$ cat config.mk
export PLATFORM = ihp-sg13g2
export DESIGN_NAME = huff_decoder
export DESIGN_NICKNAME = d
export VERILOG_FILES = /design/src/rtl/huff_decoder.sv
export SDC_FILE = /design/constraint.sdc
export NUM_CORES = 1
export LEC_CHECK = 0
export ABC_AREA = 0
export BUFFER_PORTS_ARGS = -buffer_cell sg13g2_buf_4
export CORE_UTILIZATION = 64
export DETAILED_ROUTE_END_ITERATION = 16
export GPL_ROUTABILITY_DRIVEN = 0
export GPL_TIMING_DRIVEN = 1
export HOLD_SLACK_MARGIN = 0.05
export PLACE_DENSITY_LB_ADDON = 0.08
export SETUP_SLACK_MARGIN = 0.3
export SYNTH_ARGS = -nofsm -noshare
export SYNTH_HDL_FRONTEND = slang
export SYNTH_SLANG_ARGS = --single-unit
$ cat constraint.sdc
create_clock -name clk -period 2.4 [get_ports clk]
set_clock_uncertainty 0.2 [all_clocks]
set_input_delay 0.12 -clock clk [delete_from_list [all_inputs] [get_ports clk]]
set_output_delay 0.12 -clock clk [all_outputs]
set_load 0.05 [all_outputs]
$ cat src/rtl/huff_decoder.sv
// Three-entry prefix-code (Huffman) decoder: loads {char, mask, value} entries, then decodes a serial MSB-first bit stream.
// Optional macro HUFF_DEC_ERR_EN: a 3-bit code with no match becomes a sticky error instead of being silently dropped.
module huff_decoder (
  input  logic        clk,
  input  logic        reset,
  input  logic [11:0] io_in,
  output logic [11:0] io_out
);

  typedef enum logic [1:0] {LOAD_CHAR, LOAD_CODE, DECODE, ERR} state_t;

  state_t      state, state_nx;
  logic [7:0]  tbl_char [3];
  logic [2:0]  tbl_mask [3];
  logic [2:0]  tbl_val  [3];
  logic [1:0]  idx;
  logic [2:0]  acc;
  logic [1:0]  len;
  logic [7:0]  out_char;
  logic        out_valid;
  logic        out_err;

  logic        soft_clr, word_vld, bit_vld, bit_val, bit_take;
  logic [2:0]  acc_nx;
  logic [1:0]  len_nx;
  logic        hit;
  logic [1:0]  hit_idx;

  assign word_vld = io_in[8];
  assign bit_vld  = io_in[9];
  assign bit_val  = io_in[10];
  assign soft_clr = io_in[11];

  function automatic logic [1:0] popcnt3(input logic [2:0] m);
    return 2'(m[0]) + 2'(m[1]) + 2'(m[2]);
  endfunction

  // Match is evaluated on the post-shift accumulator so a code completes on its last bit's edge.
  always_comb begin
    bit_take = (state == DECODE) && bit_vld;
    acc_nx   = {acc[1:0], bit_val};
    len_nx   = len + 2'd1;
    hit      = 1'b0;
    hit_idx  = 2'd0;
    for (int unsigned i = 0; i < 3; i++) begin
      if (!hit && len_nx == popcnt3(tbl_mask[i]) && (acc_nx & tbl_mask[i]) == tbl_val[i]) begin
        hit     = 1'b1;
        hit_idx = 2'(i);
      end
    end
  end

  always_comb begin
    state_nx = state;
    if (soft_clr) begin
      state_nx = LOAD_CHAR;
    end else begin
      case (state)
        LOAD_CHAR: if (word_vld) state_nx = LOAD_CODE;
        LOAD_CODE: if (word_vld) state_nx = (idx == 2'd2) ? DECODE : LOAD_CHAR;
`ifdef HUFF_DEC_ERR_EN
        DECODE:    if (bit_take && !hit && len_nx == 2'd3) state_nx = ERR;
`endif
        default:   state_nx = state;
      endcase
    end
  end

  always_ff @(posedge clk or negedge reset) begin
    if (!reset) state <= LOAD_CHAR;
    else        state <= state_nx;
  end

  always_ff @(posedge clk or negedge reset) begin
    if (!reset) begin
      for (int unsigned i = 0; i < 3; i++) begin
        tbl_char[i] <= '0;
        tbl_mask[i] <= '0;
        tbl_val[i]  <= '0;
      end
      idx       <= '0;
      acc       <= '0;
      len       <= '0;
      out_char  <= '0;
      out_valid <= 1'b0;
    end else if (soft_clr) begin
      for (int unsigned i = 0; i < 3; i++) begin
        tbl_char[i] <= '0;
        tbl_mask[i] <= '0;
        tbl_val[i]  <= '0;
      end
      idx       <= '0;
      acc       <= '0;
      len       <= '0;
      out_char  <= '0;
      out_valid <= 1'b0;
    end else begin
      out_valid <= 1'b0;
      case (state)
        LOAD_CHAR: if (word_vld) tbl_char[idx] <= io_in[7:0];
        LOAD_CODE: begin
          if (word_vld) begin
            tbl_mask[idx] <= io_in[5:3];
            tbl_val[idx]  <= io_in[2:0];
            if (idx != 2'd2) idx <= idx + 2'd1;
          end
        end
        DECODE: begin
          if (bit_take) begin
            if (hit) begin
              out_char  <= tbl_char[hit_idx];
              out_valid <= 1'b1;
              acc       <= '0;
              len       <= '0;
            end else if (len_nx == 2'd3) begin
              acc <= '0;
              len <= '0;
            end else begin
              acc <= acc_nx;
              len <= len_nx;
            end
          end
        end
        default: ;
      endcase
    end
  end

`ifdef HUFF_DEC_ERR_EN
  always_ff @(posedge clk or negedge reset) begin
    if (!reset)                                   out_err <= 1'b0;
    else if (soft_clr)                            out_err <= 1'b0;
    else if (bit_take && !hit && len_nx == 2'd3)  out_err <= 1'b1;
  end
`else
  assign out_err = 1'b0;
`endif

  assign io_out = {(len != 2'd0), (state == DECODE || state == ERR), out_err, out_valid, out_char};

endmodule

==> impl_metrics.json, run 1 <==
{
  "die_h_um": 128,
  "clkLatencyLatePin_ns": 0.32,
  "ios": 26,
  "ff2ff_path_depth": 8,
  "syn-num-nets": 360,
  "overflow": 0,
  "crit_arrival_ns": 1.94,
  "rsz0062_at_grt": "false",
  "crit_cells": 8,
  "p_sw_share_pct": 15.8,
  "portBuffers": 24,
  "die_area_um2": 16300,
  "min_path_cells": 2,
  "final-setup-viol-count": 0,
  "p_leak_nw": 154,
  "cts_buffer_depth": 2,
  "fin_crit_sh_pct": 80.5,
  "maxCapViolCount": 0,
  "finalHoldViolCount": 0,
  "path_class": "reg -> reg",
  "wl_metal4_um": 584,
  "drt-metal2-wl_um": 4940,
  "grt_max_degree": 17,
  "use_metal4_pct": 0.264,
  "die_w_um": 128,
  "synth_top_area_share_pct": 52.4,
  "power_density_nw_per_um2": 345,
  "numCtsBuffers": 17,
  "n_antenna_cell": 0,
  "yosys-top-cells-area": "dfrbpq_1 52%, a21oi_1 9.0%, o21ai_1 7.2%",
  "yosysUniqueCellTypes": 24,
  "area_delta_synth_final_pct": 19.5,
  "finalPower_mw": 2.27,
  "fin_crit_ns": 1.93,
  "hold_class": "reg -> reg",
  "crit_buf_inv": 2,
  "drv_fanout": 1,
  "htreeDepth": 4,
  "antenna_found_initial": 0,
  "synthFlopType": "dfrbpq_1",
  "cts-root-buf": "buf_4",
  "tns_ns": 0,
  "critPathRequiredTime_ns": 2.41,
  "crit_family": "buffers and inverters",
  "cts_setup_buffers": 0,
  "grt_first_pass_wirelength_um": 16200,
  "drive_gt1_share_pct": 11.2,
  "wl_metal3_um": 4760,
  "yosys.area.top_type": "dfrbpq_1",
  "path_cells": "buf_1 -> o21ai_1 -> a221oi_1 -> nor2b_1 -> nor3_1 -> nand2_2 -> o21ai_1 -> dlygate4sd3_1",
  "stdcell_area_um2": 6590,
  "hold-worst-slack_ns": 0.0967,
  "drc": 0,
  "syn_avg_cell_area_um2": 15.9,
  "fmaxAchievable_ghz": 0.517,
  "fill_cells": 345,
  "grt-busiest-layer": "Metal2",
  "synth_area_um2": 5510,
  "crit_fanout": 6,
  "slew_violations": 0,
  "vias": 2645,
  "violations": "fanout limit",
  "core_um2": 8360,
  "worstMarginPinSlew_ns": 0.381,
  "wl_per_cell_um": 24.6,
  "yosysMostFrequentCell": "dfrbpq_1",
  "grt_use_total_pct": 9.15,
  "cts_tree": "done",
  "status": "finished, violations left",
  "firstDrtPassIters": 4,
  "netlist_instances": 346,
  "yosys_warnings": 1,
  "slowest_stage": "dlygate4sd3_1",
  "num_rows": 24,
  "num_tap_cells": 0,
  "crit_path_frequent_cell": "o21ai_1",
  "dpl-instance-area_um2": 5940,
  "yosys-top-cells-count": "59 x dfrbpq_1, 55 x a21oi_1, 52 x nand2_1",
  "clkPwrFrac_pct": 34.5,
  "ys_ff_latch": 59,
  "p_sw_uw": 359,
  "initial_core_util_pct": 66.0,
  "ant_nets": 0,
  "clock_sinks": 59,
  "ir_drop_mv": 2.16,
  "slowest_delay_ns": 0.39,
  "use_metal2_pct": 22.4,
  "seq_area_frac_synth_pct": 52.4,
  "internal_power_mw": 1.91,
  "vias_per_cell": 6.31,
  "relSlewSlack_pct": 84.8,
  "grt_util_metal3_pct": 14.8,
  "path_clk_slew_ns": 0.03,
  "routed_wl_um": 10300,
  "hpwl_um": 7660,
  "share_comb_of_total_power_pct": 5.6,
  "first_iter_violations": 184,
  "grt_pass1_vias": 2543,
  "startpoint_type": "register",
  "end_kind": "register",
  "power.share.sequential_pct": 59.9,
  "nets": 430
}
sequential cells by signal (all words and copies together) (netlist names):
signal and count:
tbl_char 24, tbl_mask 9, tbl_val 9, out_char 8
acc 2, idx 2, len 2, state 2
out_valid 1
worst reg2reg max path: cells and delay by family, from the launching register on:
family	cells	stage delay (ns)
buf+inv	2	0.56
compound gates	3	0.41
simple gates	3	0.40
flops	1	0.23
final cells by class:
type / instances / area, um^2 / share of cell area [%]
clock buffers: 17 / 392 / 5.95
multi-input cells: 256 / 2400 / 36.4
inverters: 10 / 54.4 / 0.826
tie cells: 1 / 7.26 / 0.110
flip-flops and latches: 59 / 2890 / 43.8
clock inverters: 5 / 27.2 / 0.413
repair buffers: 71 / 818 / 12.4
cells in the final DEF, fill, tap and decap left out:
master / instances
nand3_1: 4
inv_1: 15
xnor2_1: 8
xor2_1: 12
buf_2: 1
buf_1: 32
nor2_1: 25
nand2_2: 1
nor3_1: 3
buf_8: 16
dfrbpq_1: 59
nand2_1: 51
dlygate4sd3_1: 14
buf_4: 25
and4_1: 1
nand3b_1: 11
tielo: 1
o21ai_1: 44
nor4_2: 1
nor2b_1: 3
or2_1: 2
a21oi_1: 55
nor3_2: 3
nand2b_1: 21
a22oi_1: 8
a221oi_1: 1
a21o_1: 2
power by group through the flow:
| stage | clock network (mW) | registers (mW) | logic [mW] |
|---|---|---|---|
| floorplan | 0 | 1.37 | 0.0623 |
| global placement | 0 | 1.37 | 0.110 |
| detailed placement | 0 | 1.37 | 0.112 |
| CTS | 0.794 | 1.36 | 0.126 |
| global route | 0.834 | 1.36 | 0.139 |
| finish | 0.783 | 1.36 | 0.127 |
metrics by stage:
| stage | setup slack, ns | util [%] | instances |
|---|---|---|---|
| global route | 0.301 | 78.8 | 419 |
| finish | 0.467 | 78.8 | 419 |
| global placement | 0.782 | 71.1 | 383 |
| detailed placement | 0.704 | 71.1 | 383 |
| floorplan | 0.933 | - | 346 |
| CTS | 0.474 | 78.8 | 419 |
metal layers:
metal,up-vias,share of wire [%]
Metal4,2,5.7
Metal5,-,0.24
Metal3,94,46
Metal1,1371,-
Metal2,1178,48
final timing paths:
check                            start           to  slack (ns)
hold reg to reg            out_char[1]  out_char[1]         0.1
max in group asynchronous        reset       len[0]        1.19
min in group asynchronous        reset  tbl_char[2]        0.17
hold / removal             out_char[1]  out_char[1]         0.1
setup reg to reg                len[0]       acc[0]        0.47
setup / recovery                len[0]       acc[0]        0.47
cell families (layout without fill, tap and decap cells):
family                    Yosys count  count (layout)  share of synthesized area (%)
and+or+nand+nor                   126             126                           19.6
AOI/OAI and AO/OA                 110             110                           18.6
DFF                                59              59                           52.4
buffers and inverters              30             103                           3.95
xor gates and xnor gates           20              20                           5.27
other                               1               1                          0.132
what timing repair did:
action,in CTS,in global routing
hold buffers,14,0
endpoints found under the setup margin,0,1
resized for setup,0,1
hold endpoints to repair,74,0
No activity file was read; power rests on OpenSTA's default activity.
==> inputs of run 2 (changes only) <==
--- a/config.mk
+++ b/config.mk
@@ -7,7 +7,7 @@
 export LEC_CHECK = 0
 export ABC_AREA = 0
 export BUFFER_PORTS_ARGS = -buffer_cell sg13g2_buf_4
-export CORE_UTILIZATION = 64
+export CORE_UTILIZATION = 53
 export DETAILED_ROUTE_END_ITERATION = 16
 export GPL_ROUTABILITY_DRIVEN = 0
 export GPL_TIMING_DRIVEN = 1
==> constraint.sdc (replaced) <==
create_clock -name clk -period 1.58 [get_ports clk]
set_clock_uncertainty 0.2 [all_clocks]
set_input_delay 0.079 -clock clk [delete_from_list [all_inputs] [get_ports clk]]
set_output_delay 0.079 -clock clk [all_outputs]
set_load 0.05 [all_outputs]
==> impl_metrics.json, run 2 (same netlist as run 1, synthesis figures left out) <==
{
  "cts_tree": "done",
  "first_iter_violations": 235,
  "ant_nets": 0,
  "fin_crit_ns": 1.48,
  "die_area_um2": 18800,
  "ir_drop_mv": 13.9,
  "htreeDepth": 4,
  "hold_class": "reg -> reg",
  "drv_fanout": 1,
  "crit_fanout": 8,
  "finalHoldViolCount": 0,
  "final-setup-viol-count": 0,
  "portBuffers": 24,
  "worstMarginPinSlew_ns": 0.266,
  "clkPwrFrac_pct": 35.9,
  "dpl-instance-area_um2": 6060,
  "routed_wl_um": 10800,
  "nets": 458,
  "end_kind": "register",
  "drive_gt1_share_pct": 20.9,
  "biggestRegsByFlops": "tbl_char x24, tbl_mask x9, tbl_val x9",
  "maxCapViolCount": 0,
  "die_h_um": 137,
  "firstDrtPassIters": 4,
  "numCtsBuffers": 17,
  "stdcell_area_um2": 7070,
  "cts-root-buf": "buf_4",
  "clock_sinks": 59,
  "final_cell_mix": "54 x a21oi_1, 48 x nand2_1, 48 x buf_1",
  "grt_first_pass_wirelength_um": 17200,
  "critPathRequiredTime_ns": 1.58,
  "grt_max_degree": 17,
  "hpwl_um": 7580,
  "grt_pass1_vias": 2736,
  "power_density_nw_per_um2": 508,
  "layout_commonest_cell": "a21oi_1",
  "largest_register": "tbl_char",
  "startpoint_type": "register",
  "slowest_stage": "dfrbpq_2",
  "area_delta_synth_final_pct": 28.2,
  "fin_crit_sh_pct": 93.6,
  "slowest_delay_ns": 0.20,
  "power.share.sequential_pct": 57.6,
  "largest_reg_flops": 24,
  "p_sw_share_pct": 16.8,
  "grt_use_total_pct": 8.09,
  "vias": 2662,
  "wl_per_cell_um": 23.8,
  "overflow": 0,
  "fmaxAchievable_ghz": 0.676,
  "clkLatencyLatePin_ns": 0.33,
  "num_rows": 26,
  "cts_buffer_depth": 2,
  "relSlewSlack_pct": 89.4,
  "share_comb_of_total_power_pct": 6.5,
  "crit_arrival_ns": 1.48,
  "hold-worst-slack_ns": 0.0998,
  "crit_family": "simple AND/OR/NAND/NOR gates",
  "path_clk_slew_ns": 0.03,
  "p_leak_nw": 231,
  "path_cells": "buf_2 -> nand2_1 -> xor2_1 -> and4_1 -> nor2b_2 -> nor3_2 -> nand2b_2 -> buf_8 -> o21ai_1",
  "p_sw_uw": 603,
  "fin_cells": 454,
  "path_class": "reg -> reg",
  "slew_violations": 0,
  "core_um2": 9950,
  "vias_per_cell": 5.86,
  "num_tap_cells": 0,
  "initial_core_util_pct": 55.4,
  "antenna_found_initial": 0,
  "crit_buf_inv": 2,
  "drc": 0,
  "die_w_um": 137,
  "status": "finished, violations left",
  "ios": 26,
  "violations": "fanout limit",
  "dp.cells": 391,
  "rsz0062_at_grt": "true",
  "tns_ns": 0,
  "internal_power_mw": 2.99,
  "n_antenna_cell": 0,
  "postLayoutCoreUtil_pct": 71.0
}
## run 2: final timing paths
check | slack [ns] | from | endpoint | depth (start not counted)
max | 0.10 | acc[0] | out_char[4] | 9
min | 0.1 | out_char[3] | out_char[3] | 2
min reg2reg | 0.1 | out_char[3] | out_char[3] | 2
min in group asynchronous | 0.13 | reset | tbl_char[7] | 2
max reg2reg | 0.10 | acc[0] | out_char[4] | 9
max in group asynchronous | 0.58 | reset | tbl_val[1] | 4
## run 2: stage by stage
| step | power, mW | setup WS, ns |
|---|---|---|
| finish | 3.59 | 0.100 |
| global route | 3.70 | -0.0164 |
| CTS | 3.58 | 0.113 |
| detailed placement | 2.27 | 0.0165 |
| global placement | 2.27 | 0.0325 |
| floorplan | 2.18 | 0.125 |
## run 2: power by group through the flow
| stage | Sequential [mW] | Combinational [mW] | Clock (mW) |
|---|---|---|---|
| after floorplan | 2.08 | 0.0955 | 0 |
| after global placement | 2.09 | 0.181 | 0 |
| after detailed placement | 2.09 | 0.183 | 0 |
| after CTS | 2.07 | 0.219 | 1.30 |
| after global routing | 2.07 | 0.257 | 1.37 |
| final | 2.07 | 0.234 | 1.29 |
## run 2: layout make-up
class | count | area [um^2]
Multi-Input combinational cell | 256 | 2470
Clock inverter | 5 | 27.2
Clock buffer | 24 | 443
Tie cell | 1 | 7.26
Timing Repair Buffer | 99 | 1150
Sequential cell | 59 | 2920
Fill cell | 450 | 2880
Inverter | 10 | 59.9
## run 2: repair_timing
action / CTS / global route
gates cloned: 0 / 0
gates resized for setup: 15 / 25
setup buffers: 13 / 8
pin swaps: 15 / 17
setup endpoints to repair: 51 / 45
hold buffers: 13 / 0
hold endpoints to repair: 76 / 0
## run 2: per-layer routing
layer / wire [um] / GRT usage [%] / share of wire (%)
Metal2: 5570 / 19.9 / 52
Metal3: 4970 / 13.2 / 46
Metal4: 261 / 0 / 2.4
Metal5: 0 / 0 / 0
## run 2: tightest hold or removal path, stage by stage, from the launching register on
cell      delay [ns]
dfrbpq_1        0.18
o21ai_1         0.04
o21ai_1         0.04
